`src/rtl/stream_fifo_pkg.sv`:
```
// -----------------------------------------------------------------------------
// stream_fifo_pkg
//   Shared definitions for the stream FIFO and other buffers built on the same
//   pointer scheme.
//
//   fifo_ptr_w(addr_w)  width of a read/write pointer: one extra wrap bit so a
//                       full buffer can be told apart from an empty one.
//   fifo_status_t       packed bundle of occupancy and sticky error flags.
// -----------------------------------------------------------------------------
package stream_fifo_pkg;

    function automatic int unsigned fifo_ptr_w(input int unsigned addr_w);
        return addr_w + 1;
    endfunction

    typedef struct packed {
        logic empty;
        logic full;
        logic almost_empty;
        logic almost_full;
        logic overflow;
        logic underflow;
    } fifo_status_t;

endpackage

```
`src/rtl/stream_fifo_if.sv`:
```
// -----------------------------------------------------------------------------
// stream_fifo_if
//   Producer/consumer bundle for stream_fifo.
//
//   Signals (driven by the master = producer/consumer logic):
//     flush         synchronous clear of pointers, count and error flags
//     WE, data_in   write request and write data
//     RE            read request
//   Signals (driven by the slave = the FIFO):
//     data_out      read data
//     rd_valid      data_out holds a word popped by an accepted read
//     empty, full, almost_empty, almost_full   occupancy flags
//     count         current occupancy, 0..2**ADDR_W
//     overflow, underflow   sticky error flags
// -----------------------------------------------------------------------------
interface stream_fifo_if
    import stream_fifo_pkg::*;
#(
    parameter int unsigned W      = 8,
    parameter int unsigned ADDR_W = 5
);

    logic                               flush;
    logic                               WE;
    logic [W-1:0]                       data_in;
    logic                               RE;
    logic [W-1:0]                       data_out;
    logic                               rd_valid;
    logic                               empty;
    logic                               full;
    logic                               almost_empty;
    logic                               almost_full;
    logic [fifo_ptr_w(ADDR_W)-1:0]      count;
    logic                               overflow;
    logic                               underflow;

    modport master (
        output flush, WE, data_in, RE,
        input  data_out, rd_valid, empty, full, almost_empty, almost_full,
               count, overflow, underflow
    );

    modport slave (
        input  flush, WE, data_in, RE,
        output data_out, rd_valid, empty, full, almost_empty, almost_full,
               count, overflow, underflow
    );

endinterface

```
`src/rtl/stream_fifo_ram.sv`:
```
// -----------------------------------------------------------------------------
// fifo_ram
//   Simple dual-port storage array, W x 2**ADDR_W, for stream_fifo.
//   Write port is synchronous. The read port depends on STREAM_FIFO_FWFT_EN:
//     undefined : synchronous read; rdata loads mem[raddr] on an edge with re
//                 and holds otherwise. Only the read register is reset.
//     defined   : asynchronous read; rdata = mem[raddr] at all times.
//   The array itself is never reset.
//
//   Ports: clk, reset (async, active-high), we/waddr/wdata (write port),
//          re/raddr/rdata (read port).
// -----------------------------------------------------------------------------
module fifo_ram
    import stream_fifo_pkg::*;
#(
    parameter int unsigned W      = 8,
    parameter int unsigned ADDR_W = 5
) (
    input  logic              clk,
    input  logic              reset,
    input  logic              we,
    input  logic [ADDR_W-1:0] waddr,
    input  logic [W-1:0]      wdata,
    input  logic              re,
    input  logic [ADDR_W-1:0] raddr,
    output logic [W-1:0]      rdata
);

    localparam int unsigned Depth = 2 ** ADDR_W;

    logic [W-1:0] mem [0:Depth-1];

    always_ff @(posedge clk) begin
        if (we) begin
            mem[waddr] <= wdata;
        end
    end

`ifdef STREAM_FIFO_FWFT_EN
    assign rdata = mem[raddr];

    // The combinational read port needs neither the enable nor the reset.
    logic unused_rd;
    assign unused_rd = ^{re, reset};
`else
    always_ff @(posedge clk or posedge reset) begin
        if (reset) begin
            rdata <= '0;
        end else if (re) begin
            rdata <= mem[raddr];
        end
    end
`endif

endmodule

```
`src/rtl/stream_fifo.sv`:
```
// -----------------------------------------------------------------------------
// stream_fifo
//   Synchronous FIFO for byte/word streams on one clock. Holds all 2**ADDR_W
//   entries, tracks occupancy, raises programmable almost-flags and latches
//   sticky overflow/underflow until flush or reset.
//
//   Parameters: W (data width), ADDR_W (depth = 2**ADDR_W),
//               AF_THRESH (almost_full when count >= AF_THRESH),
//               AE_THRESH (almost_empty when count <= AE_THRESH).
//   Ports:      clk, reset (async, active-high), bus (stream_fifo_if.slave).
//
//   Build option STREAM_FIFO_FWFT_EN:
//     undefined : data_out registered, rd_valid pulses the cycle after a pop.
//     defined   : first-word-fall-through; data_out shows the head word
//                 (0 when empty), rd_valid = ~empty, RE pops the shown word.
//   Flags, count and error behaviour are the same in both modes.
// -----------------------------------------------------------------------------
module stream_fifo
    import stream_fifo_pkg::*;
#(
    parameter int unsigned W         = 8,
    parameter int unsigned ADDR_W    = 5,
    parameter int unsigned AF_THRESH = (2 ** ADDR_W) - 2,
    parameter int unsigned AE_THRESH = 1
) (
    input logic          clk,
    input logic          reset,
    stream_fifo_if.slave bus
);

    localparam int unsigned      PtrW   = fifo_ptr_w(ADDR_W);
    localparam logic [PtrW-1:0]  PtrOne = PtrW'(1);
    localparam logic [ADDR_W:0]  AfThr  = (ADDR_W + 1)'(AF_THRESH);
    localparam logic [ADDR_W:0]  AeThr  = (ADDR_W + 1)'(AE_THRESH);

    logic [PtrW-1:0] wp_q, wp_d;
    logic [PtrW-1:0] rp_q, rp_d;
    logic [ADDR_W:0] count_q, count_d;
    logic            ovf_q, ovf_d;
    logic            udf_q, udf_d;

    fifo_status_t    status;
    logic            rd_ok;
    logic            wr_ok;
    logic [W-1:0]    ram_rdata;

    // Occupancy flags come straight from the registered state.
    always_comb begin
        status              = '0;
        status.empty        = (wp_q == rp_q);
        status.full         = (wp_q[ADDR_W] != rp_q[ADDR_W]) &&
                              (wp_q[ADDR_W-1:0] == rp_q[ADDR_W-1:0]);
        status.almost_empty = (count_q <= AeThr);
        status.almost_full  = (count_q >= AfThr);
        status.overflow     = ovf_q;
        status.underflow    = udf_q;
    end

    // A write at full only goes in when a read frees a slot in the same cycle.
    // On empty the read is refused, so a simultaneous write is never bypassed.
    assign rd_ok = bus.RE & ~status.empty;
    assign wr_ok = bus.WE & (~status.full | rd_ok);

    always_comb begin
        wp_d    = wp_q;
        rp_d    = rp_q;
        count_d = count_q;
        ovf_d   = ovf_q | (bus.WE & ~wr_ok);
        udf_d   = udf_q | (bus.RE & status.empty);

        if (wr_ok) begin
            wp_d = wp_q + PtrOne;
        end
        if (rd_ok) begin
            rp_d = rp_q + PtrOne;
        end

        unique case ({wr_ok, rd_ok})
            2'b10:   count_d = count_q + PtrOne;
            2'b01:   count_d = count_q - PtrOne;
            default: count_d = count_q;
        endcase

        // Flush overrides any request in the same cycle.
        if (bus.flush) begin
            wp_d    = '0;
            rp_d    = '0;
            count_d = '0;
            ovf_d   = 1'b0;
            udf_d   = 1'b0;
        end
    end

    always_ff @(posedge clk or posedge reset) begin
        if (reset) begin
            wp_q    <= '0;
            rp_q    <= '0;
            count_q <= '0;
            ovf_q   <= 1'b0;
            udf_q   <= 1'b0;
        end else begin
            wp_q    <= wp_d;
            rp_q    <= rp_d;
            count_q <= count_d;
            ovf_q   <= ovf_d;
            udf_q   <= udf_d;
        end
    end

    fifo_ram #(
        .W      (W),
        .ADDR_W (ADDR_W)
    ) u_ram (
        .clk   (clk),
        .reset (reset),
        .we    (wr_ok & ~bus.flush),
        .waddr (wp_q[ADDR_W-1:0]),
        .wdata (bus.data_in),
        .re    (rd_ok & ~bus.flush),
        .raddr (rp_q[ADDR_W-1:0]),
        .rdata (ram_rdata)
    );

`ifdef STREAM_FIFO_FWFT_EN
    assign bus.data_out = status.empty ? '0 : ram_rdata;
    assign bus.rd_valid = ~status.empty;
`else
    logic rd_valid_q;

    always_ff @(posedge clk or posedge reset) begin
        if (reset) begin
            rd_valid_q <= 1'b0;
        end else begin
            rd_valid_q <= rd_ok & ~bus.flush;
        end
    end

    assign bus.data_out = ram_rdata;
    assign bus.rd_valid = rd_valid_q;
`endif

    assign bus.empty        = status.empty;
    assign bus.full         = status.full;
    assign bus.almost_empty = status.almost_empty;
    assign bus.almost_full  = status.almost_full;
    assign bus.overflow     = status.overflow;
    assign bus.underflow    = status.underflow;
    assign bus.count        = count_q;

endmodule

```
`src/flat_wrapper.sv`:
```
// flat-port wrapper written by rule: the top's interface ports become plain ports
module stream_fifo_flat import stream_fifo_pkg::*;
#(
    parameter int unsigned W         = 8,
    parameter int unsigned ADDR_W    = 5,
    parameter int unsigned AF_THRESH = (2 ** ADDR_W) - 2,
    parameter int unsigned AE_THRESH = 1
)
  (clk, reset, bus_flush, bus_WE, bus_data_in, bus_RE, bus_data_out, bus_rd_valid, bus_empty, bus_full, bus_almost_empty, bus_almost_full, bus_count, bus_overflow, bus_underflow);
  stream_fifo_if #(.W(W), .ADDR_W(ADDR_W)) bus_i ();
  input logic clk;
  input logic reset;
  input wire logic [$bits(bus_i.flush)-1:0] bus_flush;
  input wire logic [$bits(bus_i.WE)-1:0] bus_WE;
  input wire logic [$bits(bus_i.data_in)-1:0] bus_data_in;
  input wire logic [$bits(bus_i.RE)-1:0] bus_RE;
  output wire logic [$bits(bus_i.data_out)-1:0] bus_data_out;
  output wire logic [$bits(bus_i.rd_valid)-1:0] bus_rd_valid;
  output wire logic [$bits(bus_i.empty)-1:0] bus_empty;
  output wire logic [$bits(bus_i.full)-1:0] bus_full;
  output wire logic [$bits(bus_i.almost_empty)-1:0] bus_almost_empty;
  output wire logic [$bits(bus_i.almost_full)-1:0] bus_almost_full;
  output wire logic [$bits(bus_i.count)-1:0] bus_count;
  output wire logic [$bits(bus_i.overflow)-1:0] bus_overflow;
  output wire logic [$bits(bus_i.underflow)-1:0] bus_underflow;
  assign bus_i.flush = bus_flush;
  assign bus_i.WE = bus_WE;
  assign bus_i.data_in = bus_data_in;
  assign bus_i.RE = bus_RE;
  assign bus_data_out = bus_i.data_out;
  assign bus_rd_valid = bus_i.rd_valid;
  assign bus_empty = bus_i.empty;
  assign bus_full = bus_i.full;
  assign bus_almost_empty = bus_i.almost_empty;
  assign bus_almost_full = bus_i.almost_full;
  assign bus_count = bus_i.count;
  assign bus_overflow = bus_i.overflow;
  assign bus_underflow = bus_i.underflow;
  stream_fifo #(.W(W), .ADDR_W(ADDR_W), .AF_THRESH(AF_THRESH), .AE_THRESH(AE_THRESH)) u_core (.clk(clk), .reset(reset), .bus(bus_i));
endmodule
```
`config.mk`:
```
export PLATFORM = ihp-sg13g2
export DESIGN_NAME = stream_fifo_flat
export DESIGN_NICKNAME = d
export VERILOG_FILES = /design/src/rtl/stream_fifo_pkg.sv /design/src/rtl/stream_fifo_if.sv /design/src/rtl/stream_fifo_ram.sv /design/src/rtl/stream_fifo.sv /design/src/flat_wrapper.sv
export SDC_FILE = /design/constraint.sdc
export NUM_CORES = 1
export LEC_CHECK = 0
export BUFFER_PORTS_ARGS = -buffer_cell sg13g2_buf_2
export CORE_MARGIN = 24
export CORE_UTILIZATION = 35
export DETAILED_ROUTE_END_ITERATION = 7
export SLEW_MARGIN = 20
export SYNTH_ARGS = -nofsm -noshare
export SYNTH_HDL_FRONTEND = slang
export SYNTH_SLANG_ARGS = --single-unit
export TNS_END_PERCENT = 20
```
`constraint.sdc`:
```
create_clock -name clk -period 1.9 [get_ports clk]
set_input_delay 0.285 -clock clk [delete_from_list [all_inputs] [get_ports clk]]
set_output_delay 0.285 -clock clk [all_outputs]
set_load 0.01 [all_outputs]
```
# Yosys cells after proc, flatten, opt, wreduce, memory -nomap -nowiden
# Memory sizes are Yosys's and may differ from the RTL's. A register that Yosys moved wholly into a read port is not among the register bits.
# Cells that the tools add are included.
# Widths: inputs -> output; s select.
# totals
register_bits,21
mem_bits_rw,256
input_bits,13
out_inout_bits,21
wordCells,45
n_memories,1
# memory_table
name,depth,width,rd,rd_ports_with_merged_regs,write_ports,line_no,text
u_core.u_ram.mem,32,8,1,1,1,stream_fifo_ram.sv:31,logic [W-1:0] mem [0:Depth-1];
# classes
n_addsub,4
n_lt_le_gt_ge,2
n_eq_ne,5
n_mux,10
n_bitwise,13
n_reduce_logical,4
# ops
operator,count
$mux 6,5
$add 6x1->6 const B,3
$pmux 6 s2,1
$and 1x1->1,6
$eq 6x6->1,1
$ge 6x5->1 const B,1
$le 6x1->1 const B,1
$sub 6x1->6 const B,1
$eq 5x5->1,1
$mux 1,4
$not 1->1,4
$reduce_bool 2->1,2
$or 1x1->1,3
$reduce_bool 3->1,1
$eq 2x1->1 const B,1
$eq 2x2->1 const B,1
$logic_and 1x1->1,1
$ne 1x1->1,1

# Depth between registers and ports, before layout
# Gate-level depths: netlist of the first run.
# depth
ltp_word,9
ltp_mapped,10
ltp_nobuf,6

# By module
# From an unflattened synthesis of the first run, not the netlist that was laid out.
# hier_totals
hier_cells,1029
hier_area_um2,25971.3
# modules_own_cells
mod,n_inst,cells_per_inst,area_per_inst_um2
fifo_ram,1,871,23509.2
stream_fifo,1,158,2462.1

# Worst setup path after synthesis of the first run
# OpenSTA, ideal clock, no wires.
# synth_timing
path_kind,flip-flop to flip-flop
startpoint,register u_core.rp_q[3]
endpoint,memory u_core.u_ram.mem[20][0]
setup_ps,122
t_arrival_ps,1333
required_ps,1778
path_slack_ps,445
path_stages_with_launch,11
path_buffers,4
cell_sequence,dfrbpq_1 > buf_8 > xor2_1 > or3_1 > buf_4 > nor4_2 > nor2_2 > buf_8 > nand3_1 > buf_8 > mux2_1
# synth_via
elab_chain_len,8
elab_cells_between_ends,11
cone_classes,eq/ne: 2; mux: 2; bitwise: 6; reduce/logical: 1
# synth_rtl
item,line_no,text
"start, declared",stream_fifo.sv:37,"logic [PtrW-1:0] rp_q, rp_d;"
"start signal, assigned",stream_fifo.sv:103,rp_q <= rp_d;
$eq 6x6->1 / $eq 5x5->1 (equally long branches),"stream_fifo.sv:50, stream_fifo.sv:52",
$not 1->1 / $logic_and 1x1->1 (equally long branches),"stream_fifo.sv:61, stream_fifo.sv:51",
$and 1x1->1 / $not 1->1 (equally long branches),"stream_fifo.sv:61, stream_fifo.sv:62",
$or 1x1->1 (*),stream_fifo.sv:62,assign wr_ok = bus.WE & (~status.full | rd_ok);
$and 1x1->1 (*),stream_fifo.sv:62,
$and 1x1->1 (*),stream_fifo.sv:116,".we (wr_ok & ~bus.flush),"
$mux 1 (*),stream_fifo_ram.sv:34,if (we) begin
$mux 1 (not written as such) (*),stream_fifo_ram.sv:35,mem[waddr] <= wdata;
"end, declared",stream_fifo_ram.sv:31,
# Mark *: on every way between the ends. The rest lies on a longest branch, timed or not.

# Worst setup path in the final report of the first run
# layout_timing
startpoint,register u_core.rp_q[2]
endpoint,memory u_core.u_ram.mem[2][7]
# The elaborated chain is that of the path after synthesis.

==> results of run 1 <==
[synth_stat cells]
| master | number | area [µm²] |
|---|---|---|
| nand2_1 | 20 | 145 |
| or4_1 | 3 | 43.5 |
| nand4_1 | 4 | 43.5 |
| a21o_1 | 2 | 25.4 |
| and4_1 | 1 | 14.5 |
| nand3b_1 | 1 | 12.7 |
| mux4_1 | 66 | 2510 |
| or2_1 | 1 | 9.07 |
| nor3_1 | 13 | 118 |
| nor4_2 | 2 | 43.5 |
| o21ai_1 | 30 | 272 |
| nand3_1 | 31 | 281 |
| nor2_2 | 2 | 21.8 |
| a221oi_1 | 2 | 29.0 |
| or3_1 | 4 | 50.8 |
| and2_1 | 7 | 63.5 |
| mux2_1 | 262 | 4750 |
| tiehi | 1 | 7.26 |
| dfrbpq_1 | 285 | 14000 |
| inv_1 | 18 | 98.0 |
| and3_1 | 5 | 63.5 |
| nor4_1 | 1 | 10.9 |
| a22oi_1 | 16 | 174 |
| xor2_1 | 5 | 72.6 |
| xnor2_1 | 12 | 174 |
| buf_8 | 26 | 613 |
| nor2b_1 | 8 | 72.6 |
| buf_2 | 10 | 90.7 |
| buf_1 | 56 | 406 |
| nor3_2 | 1 | 16.3 |
| a21oi_1 | 18 | 163 |
| nand2b_1 | 20 | 181 |
| nor2_1 | 35 | 254 |
| buf_4 | 18 | 261 |
[power by group through the flow]
stage	clock network (µW)	logic (µW)	registers (µW)
detailed placement	0	1360	8830
finish	5210	1360	8760
global route	5460	1490	8790
global placement	0	1350	8830
CTS	5250	1370	8760
floorplan	0	940	8780
[worst max-delay path, stage by stage, from the launching register on]
cell,delay [ns]
dfrbpq_1,0.25
xor2_1,0.16
or3_1,0.18
nor4_2,0.10
nor4_2,0.32
nand2_1,0.46
mux2_1,0.21
[through the flow]
step / area, µm² / setup TNS [ns] / std cells / power [µW] / worst slack, ns
3_3_place_gp: 26800 / 0 / 1285 / 10200 / 0.0573
3_5_place_dp: 26800 / 0 / 1285 / 10200 / 0.0456
2_1_floorplan: 26900 / 0 / 1241 / 9720 / 0.445
6_report: 28900 / 0 / 1337 / 15300 / 0.0996
4_1_cts: 28900 / 0 / 1335 / 15400 / 0.0404
5_1_grt: 28900 / -0.591 / 1337 / 15700 / -0.0503
[flip-flops by register name, indices dropped and copies added (netlist names)]
| signal | flops |
|---|---|
| u_core.bus.count | 6 |
| u_core.bus.overflow | 1 |
| u_core.bus.rd_valid | 1 |
| u_core.bus.underflow | 1 |
| u_core.rp_q | 6 |
| u_core.u_ram.mem | 256 |
| u_core.u_ram.rdata | 8 |
| u_core.wp_q | 6 |
[per-layer routing]
layer / wire [µm] / global-route usage
Metal5: 33 / 0
Metal4: 431 / 0.000686
Metal3: 22000 / 0.106
Metal2: 23000 / 0.136
[cell type report]
cell class                      count  area (µm²)  share of cell area
Tie cell                          256        1860              0.0642
Clock buffer                       50        2050              0.0709
Multi-Input combinational cell    572        9630               0.333
Sequential cell                   285       14000               0.483
Inverter                           18        98.0             0.00339
Timing Repair Buffer              156        1340              0.0463
[worst min-delay path by stage]
stage	startpoint	end	slack, ns	cells past startpoint
after global routing	bus_data_in[0]	u_core.u_ram.mem[28][0]$_DFFE_PP_	0.19	2
after floorplan	u_core.bus.overflow$_DFF_PP0_	u_core.bus.overflow$_DFF_PP0_	0.29	2
after CTS	bus_data_in[0]	u_core.u_ram.mem[25][0]$_DFFE_PP_	0.19	2
after detailed placement	u_core.bus.underflow$_DFF_PP0_	u_core.bus.underflow$_DFF_PP0_	0.28	2
after global placement	u_core.bus.underflow$_DFF_PP0_	u_core.bus.underflow$_DFF_PP0_	0.28	2
final	bus_data_in[0]	u_core.u_ram.mem[25][0]$_DFFE_PP_	0.21	2
[logic make-up (layout without fill, tap and decap cells)]
| logic type | count (synthesis) | count (layout) | synth area share |
|---|---|---|---|
| muxes | 328 | 328 | 0.290 |
| DFF | 285 | 285 | 0.557 |
| and+or+nand+nor | 159 | 159 | 0.0577 |
| buffers and inverters | 128 | 224 | 0.0586 |
| AOI/OAI and AO/OA | 68 | 68 | 0.0265 |
| xor gates and xnor gates | 17 | 17 | 0.00985 |
| other | 1 | 256 | 0.000290 |
[what timing repair did]
| action | CTS | global route |
|---|---|---|
| endpoints found under the setup margin | 0 | 85 |
| resized for setup | 0 | 6 |
| setup buffers | 0 | 2 |
==> results.yml, run 1 <==
logic_synthesis:
  ys_types: 34
  syn_area_um2: 25100
  synth_warnings: 1
  synth_cells: 986
  syn_avg_cell_area_um2: 25.4
  synth-seq-cells: 285
  ys_seq_area_frac: 0.557
grt:
  grt_overflow: 0
  grt_pass1_wl_um: 68500
  grt_use_total: 0.0601
  grt_max_degree: 9
  antenna_found_initial: 0
  grt_pass1_vias: 9001
pwr:
  share_comb_of_total_power: 0.089
  switchingPower_uw: 2640
  p_per_area_nw_per_um2: 530
  internal-power_uw: 12700
  power_frac_clock: 0.340
  ir_drop_mv: 14.5
  p_leak_uw: 2.78
  p_seq_frac: 0.571
  p_sw_frac: 0.172
clock_network:
  cts_tree: "built"
  cts.sinks: 285
  root_buffer: "buf_8"
  clock_latency_ns: 0.31
  cts_made_buffers: 45
  ctsHoldBuffers: 0
  htreeDepth: 3
  clockBufferDepth: 3
  clk_pin_slew_ns: 0.03
critical_path:
  critPathLaunchType: "flip-flop"
  r2r_end: "u_core.u_ram.mem[2][7]$_DFFE_PP_"
  endpoint_kind: "flip-flop"
  crit_type: "flip-flop to flip-flop"
  crit_arrival_ns: 1.99
  r2r_start: "u_core.rp_q[2]$_DFFE_PP0P_"
  required_ns: 2.09
  worstSetupEndpoint: "u_core.u_ram.mem[2][7]$_DFFE_PP_"
  critPathMaxFanout: 8
  startpoint: "u_core.rp_q[2]$_DFFE_PP0P_"
  rr_worst_depth: 6
  r2r_slack_ns: 0.1
floorplanning:
  die_area_um2: 99600
  tap_cells: 0
  num_rows: 70
  die_h_um: 316
  core_region_area_um2: 70700
  io_pins: 34
  start_util: 0.354
  die_x_um: 316
finish:
  layout-drive-gt1-share: 0.0898
  layout_commonest_cell: "dfrbpq_1"
  nFillCells: 4152
  final_util: 0.409
  mostFrequentLayoutCells: "285 x dfrbpq_1, 262 x mux2_1, 256 x tiehi"
  diodes: 0
  finalNetCount: 1347
  syn_to_final_growth_pct: 15.4
timing:
  rsz0062_at_grt: "yes"
  maxSlewViolCount: 0
  max_freq_ghz: 0.555
  drv_fanout: 0
  fin_hold_ws_ns: 0.214
  post-route-min-period_ns: 1.80
  skew_ns: 0.00550
  hold_viol: 0
  min_period_over_period: 0.948
  tightest_slew_ns: 0.525
  final-setup-viol-count: 0
  slew_headroom: 0.790
drt:
  vias: 8154
  drt_iter0_drc: 297
  first_pass_iters: 4
  via_per_inst: 6.10
  antenna_left: 0
  wl_per_cell_um: 34.0
  wl_um: 45500
  drc_errors: 0
run:
  cap_violations: 0
placed_design:
  gp_congestion: 0.474
  dpl.hpwl_um: 33800
  port_buffers: 33
run_status:
  status: "finished clean"
hold_path:
  hold_class: "input port to flip-flop"
No activity file was read; power rests on OpenSTA's default activity.
==> inputs of run 2 (changes only) <==
--- a/config.mk
+++ b/config.mk
@@ -9,6 +9,7 @@
 export CORE_MARGIN = 24
 export CORE_UTILIZATION = 35
 export DETAILED_ROUTE_END_ITERATION = 7
+export MAX_ROUTING_LAYER = Metal4
 export SLEW_MARGIN = 20
 export SYNTH_ARGS = -nofsm -noshare
 export SYNTH_HDL_FRONTEND = slang
==> run 2 against run 1 <==
Net effect: flip-flop and latch count unchanged; critical path depth is the same; global-route usage grew 2.3 points; clock power barely moved; design area unchanged; largest cell class unchanged; largest power group unchanged.
==> results.yml, run 2 (synthesis results as in run 1) <==
placed_design:
  port_buffers: 33
  dpl.hpwl_um: 33800
  pre_cts_ws_ns: 0.0456
  gp_congestion: 0.581
finish:
  top_register: "u_core.u_ram.mem"
  finalNetCount: 1347
  largest_registers: "u_core.u_ram.mem (256), u_core.u_ram.rdata (8)"
  nFillCells: 4152
  final_util: 0.409
  syn_to_final_growth_pct: 15.4
  diodes: 0
  layout-drive-gt1-share: 0.0898
  layout_commonest_cell: "dfrbpq_1"
  mostFrequentLayoutCells: "285 x dfrbpq_1, 262 x mux2_1, 256 x tiehi"
  largest_reg_flops: 256
clock_network:
  cts.sinks: 285
  root_buffer: "buf_8"
  clk_pin_slew_ns: 0.03
  cts_tree: "built"
  cts_made_buffers: 45
  clockBufferDepth: 3
  htreeDepth: 3
  ctsHoldBuffers: 0
  clock_latency_ns: 0.31
drt:
  vias: 8123
  drt_iter0_drc: 272
  wl_per_cell_um: 34.0
  antenna_left: 0
  first_pass_iters: 4
  drc_errors: 0
  wl_um: 45500
  via_per_inst: 6.08
timing:
  max_freq_ghz: 0.561
  drv_fanout: 0
  tightest_slew_ns: 0.520
  maxSlewViolCount: 0
  setup_ws_ns: 0.117
  hold_viol: 0
  skew_ns: 0.00572
  post-route-min-period_ns: 1.78
  final-setup-viol-count: 0
  min_period_over_period: 0.938
  setup_tns_ns: 0
  slew_headroom: 0.793
  rsz0062_at_grt: "yes"
critical_path:
  crit_type: "flip-flop to flip-flop"
  crit_arrival_ns: 1.97
  critPathMaxFanout: 8
  r2r_slack_ns: 0.12
  required_ns: 2.08
  r2r_start: "u_core.rp_q[2]$_DFFE_PP0P_"
  startpoint: "u_core.rp_q[2]$_DFFE_PP0P_"
  rr_worst_depth: 6
  worstSetupEndpoint: "u_core.u_ram.mem[2][7]$_DFFE_PP_"
  endpoint_kind: "flip-flop"
  r2r_end: "u_core.u_ram.mem[2][7]$_DFFE_PP_"
  critPathLaunchType: "flip-flop"
floorplanning:
  num_rows: 70
  io_pins: 34
  tap_cells: 0
  die_h_um: 316
  die_area_um2: 99600
  start_util: 0.354
  die_x_um: 316
  core_region_area_um2: 70700
pwr:
  switchingPower_uw: 2640
  ir_drop_mv: 14.5
  p_sw_frac: 0.172
  p_leak_uw: 2.78
  p_per_area_nw_per_um2: 530
  power_frac_clock: 0.340
  internal-power_uw: 12700
  p_seq_frac: 0.571
  share_comb_of_total_power: 0.089
hold_path:
  hold_start: "bus_data_in[0]"
  hold_class: "input port to flip-flop"
  whs_path_depth: 2
grt:
  antenna_found_initial: 0
  grt_use_total: 0.0829
  grt_pass1_wl_um: 68600
  grt_max_degree: 9
  grt_overflow: 0
  grt_pass1_vias: 9064
run_status:
  status: "finished clean"
run:
  cap_violations: 0
-- run 2: cell counts in the layout (fill, tap and decap cells not counted) --
Identical to the previous run, type by type.
-- run 2: worst max-delay path, stage by stage (launching register included) --
cell and delay, ns:
dfrbpq_1 0.25, xor2_1 0.16, or3_1 0.18, nor4_2 0.10
nor4_2 0.31, nand2_1 0.45, mux2_1 0.22
-- run 2: how the worst min path moves through the flow --
stage / to / slack, ns
final: u_core.u_ram.mem[25][0]$_DFFE_PP_ / 0.22
after global routing: u_core.u_ram.mem[28][0]$_DFFE_PP_ / 0.19
after CTS: u_core.u_ram.mem[25][0]$_DFFE_PP_ / 0.19
after detailed placement: u_core.bus.underflow$_DFF_PP0_ / 0.28
after global placement: u_core.bus.underflow$_DFF_PP0_ / 0.28
after floorplan: u_core.bus.overflow$_DFF_PP0_ / 0.29
-- run 2: routing by layer --
layer   track usage  wire [µm]
Metal5            -          0
Metal4     0.000686        565
Metal3        0.106      22000
Metal2        0.136      22900
-- run 2: power groups by stage --
stage,Clock (µW),Sequential [µW],Combinational [µW]
floorplan,0,8780,940
global placement,0,8830,1350
detailed placement,0,8830,1360
CTS,5250,8760,1370
global route,5460,8790,1490
finish,5210,8760,1360
-- run 2: cell type report --
| cell class | instances | area [µm²] | share of cell area |
|---|---|---|---|
| multi-input cells | 572 | 9630 | 0.333 |
| flip-flops and latches | 285 | 14000 | 0.483 |
| clock buffers | 50 | 2050 | 0.0709 |
| repair buffers | 156 | 1340 | 0.0463 |
| inverters | 18 | 98.0 | 0.00339 |
| tie cells | 256 | 1860 | 0.0642 |
-- run 2: through the flow --
step	power (µW)	std cells	instance area, µm²	hold slack, ns
floorplan	9720	1241	26900	0.287
global placement	10200	1285	26800	0.276
detailed placement	10200	1285	26800	0.280
CTS	15400	1335	28900	0.191
global route	15700	1337	28900	0.195
finish	15300	1337	28900	0.217
-- run 2: repair_timing --
item | 4_1_cts | 5_1_grt
endpoints found under the setup margin | 0 | 84
resized for setup | 0 | 6
setup buffers | 0 | 2
==> inputs of run 3 (changes only) <==
--- a/config.mk
+++ b/config.mk
@@ -10,6 +10,7 @@
 export CORE_UTILIZATION = 35
 export DETAILED_ROUTE_END_ITERATION = 7
 export MAX_ROUTING_LAYER = Metal4
+export REMOVE_ABC_BUFFERS = 1
 export SLEW_MARGIN = 20
 export SYNTH_ARGS = -nofsm -noshare
 export SYNTH_HDL_FRONTEND = slang
==> run 3 against run 2 <==
Net effect: register-to-register slack better by 0.04 ns; clock power about the same; sequential share of layout area hardly changed; via count barely moved; sequential power is essentially flat.
==> results.yml, run 3 (synthesis results as in run 1) <==
run_status:
  status: "finished clean"
timing:
  final-setup-viol-count: 0
  maxSlewViolCount: 0
  hold_viol: 0
  max_freq_ghz: 0.574
  setup_tns_ns: 0
  drv_fanout: 0
  rsz0062_at_grt: "no"
  min_period_over_period: 0.916
  skew_ns: 0.00934
  tightest_slew_ns: 0.504
  post-route-min-period_ns: 1.74
  slew_headroom: 0.799
floorplanning:
  io_pins: 34
  tap_cells: 0
  die_area_um2: 99600
  num_rows: 70
  die_x_um: 316
  start_util: 0.354
  die_h_um: 316
  core_region_area_um2: 70700
placed_design:
  port_buffers: 33
  gp_congestion: 0.574
  dpl.hpwl_um: 33900
pwr:
  p_leak_uw: 2.79
  ir_drop_mv: 10.2
  p_per_area_nw_per_um2: 528
critical_path:
  critPathLaunchType: "flip-flop"
  critPathMaxFanout: 8
  crit_type: "flip-flop to flip-flop"
  cpPeakStageDelay_ns: 0.29
  cpMaxStageDelayCell: "mux4_1"
  crit_arrival_ns: 1.92
  required_ns: 2.08
  rr_worst_depth: 8
  endpoint_kind: "flip-flop"
  crit_chain: "buf_2, buf_2, buf_2, mux4_1, o21ai_1, a22oi_1, nand3_1, o21ai_1"
  crit_top_cell: "buf_2"
grt:
  grt_overflow: 0
  antenna_found_initial: 0
  grt_pass1_wl_um: 68000
  grt_use_total: 0.0827
  grt_pass1_vias: 8952
  grt_max_degree: 9
clock_network:
  clockBufferDepth: 3
  clk_pin_slew_ns: 0.03
  htreeDepth: 3
  root_buffer: "buf_8"
  cts_tree: "built"
  clock_latency_ns: 0.31
  cts_made_buffers: 45
  cts.sinks: 285
  post-cts-setup-buffers: 0
finish:
  mostFrequentLayoutCells: "285 x dfrbpq_1, 262 x mux2_1, 256 x tiehi"
  layout-drive-gt1-share: 0.0909
  regArea_um2: 14000
  final_util: 0.409
  layout_commonest_cell: "dfrbpq_1"
  multi_input_area_um2: 9630
  nFillCells: 4094
  largest_reg_flops: 256
  finalNetCount: 1352
  diodes: 0
  top_register: "u_core.u_ram.mem"
  syn_to_final_growth_pct: 15.5
  largest_registers: "u_core.u_ram.mem (256), u_core.u_ram.rdata (8)"
drt:
  vias: 8130
  wl_um: 45800
  drt_iter0_drc: 301
  drc_errors: 0
  wl_per_cell_um: 34.1
  first_pass_iters: 4
  antenna_left: 0
  via_per_inst: 6.06
hold_path:
  whs_path_depth: 2
  hold_class: "input port to flip-flop"
run:
  cap_violations: 0
run 3: timing repair:
action | 4_1_cts | 5_1_grt
setup endpoints to repair | 0 | 2
gates resized for setup | 0 | 1
endpoints found under the hold margin | 0 | 0
hold buffers | 0 | 0
run 3: cell type report:
type,instances,share of cell area
timing repair buffer,161,0.0468
sequential,285,0.482
multi-input combinational,572,0.332
clock buffer,50,0.0708
tie,256,0.0642
inverter,18,0.00338
run 3: worst max-delay path: cells and delay by family, from the launching register on:
family,cells,cell delay (ns)
flops,1,0.19
buf+inv,3,0.63
compound gates,3,0.42
mux,1,0.29
simple gates,1,0.08
run 3: power by group:
part / internal (µW) / switching (µW)
combinational: 647 / 674
sequential: 8600 / 170
clock: 3430 / 1770
total: 12700 / 2610
run 3: path summary, 6_finish.rpt:
| check | startpoint | end | slack [ns] |
|---|---|---|---|
| hold reg to reg | u_core.bus.underflow$_DFF_PP0_ | u_core.bus.underflow$_DFF_PP0_ | 0.28 |
| max in group asynchronous | reset | u_core.u_ram.rdata[5]$_DFFE_PP0P_ | 1.17 |
| hold / removal | bus_data_in[5] | u_core.u_ram.mem[20][5]$_DFFE_PP_ | 0.20 |
| min in group asynchronous | reset | u_core.rp_q[2]$_DFFE_PP0P_ | 0.37 |
| setup reg to reg | u_core.rp_q[2]$_DFFE_PP0P_ | u_core.u_ram.rdata[6]$_DFFE_PP0P_ | 0.16 |
| setup / recovery | u_core.rp_q[2]$_DFFE_PP0P_ | u_core.u_ram.rdata[6]$_DFFE_PP0P_ | 0.16 |
run 3: metrics by stage:
| step | setup WS (ns) | hold slack [ns] | total power, µW | area, µm² | cells |
|---|---|---|---|---|---|
| floorplan | -1.69 | 0.286 | 9710 | 25500 | 1131 |
| global placement | 0.123 | 0.278 | 10200 | 26900 | 1292 |
| detailed placement | 0.137 | 0.278 | 10200 | 26900 | 1292 |
| CTS | 0.101 | 0.179 | 15400 | 28900 | 1342 |
| global route | 0.0522 | 0.175 | 15700 | 28900 | 1342 |
| finish | 0.159 | 0.203 | 15300 | 28900 | 1342 |
run 3: metal layers:
metal   track usage  part of all wire  routed length [µm]
Metal5            -                 0                   0
Metal4      0.00154             0.014                 663
Metal3        0.102              0.47               21400
Metal2        0.140              0.52               23700
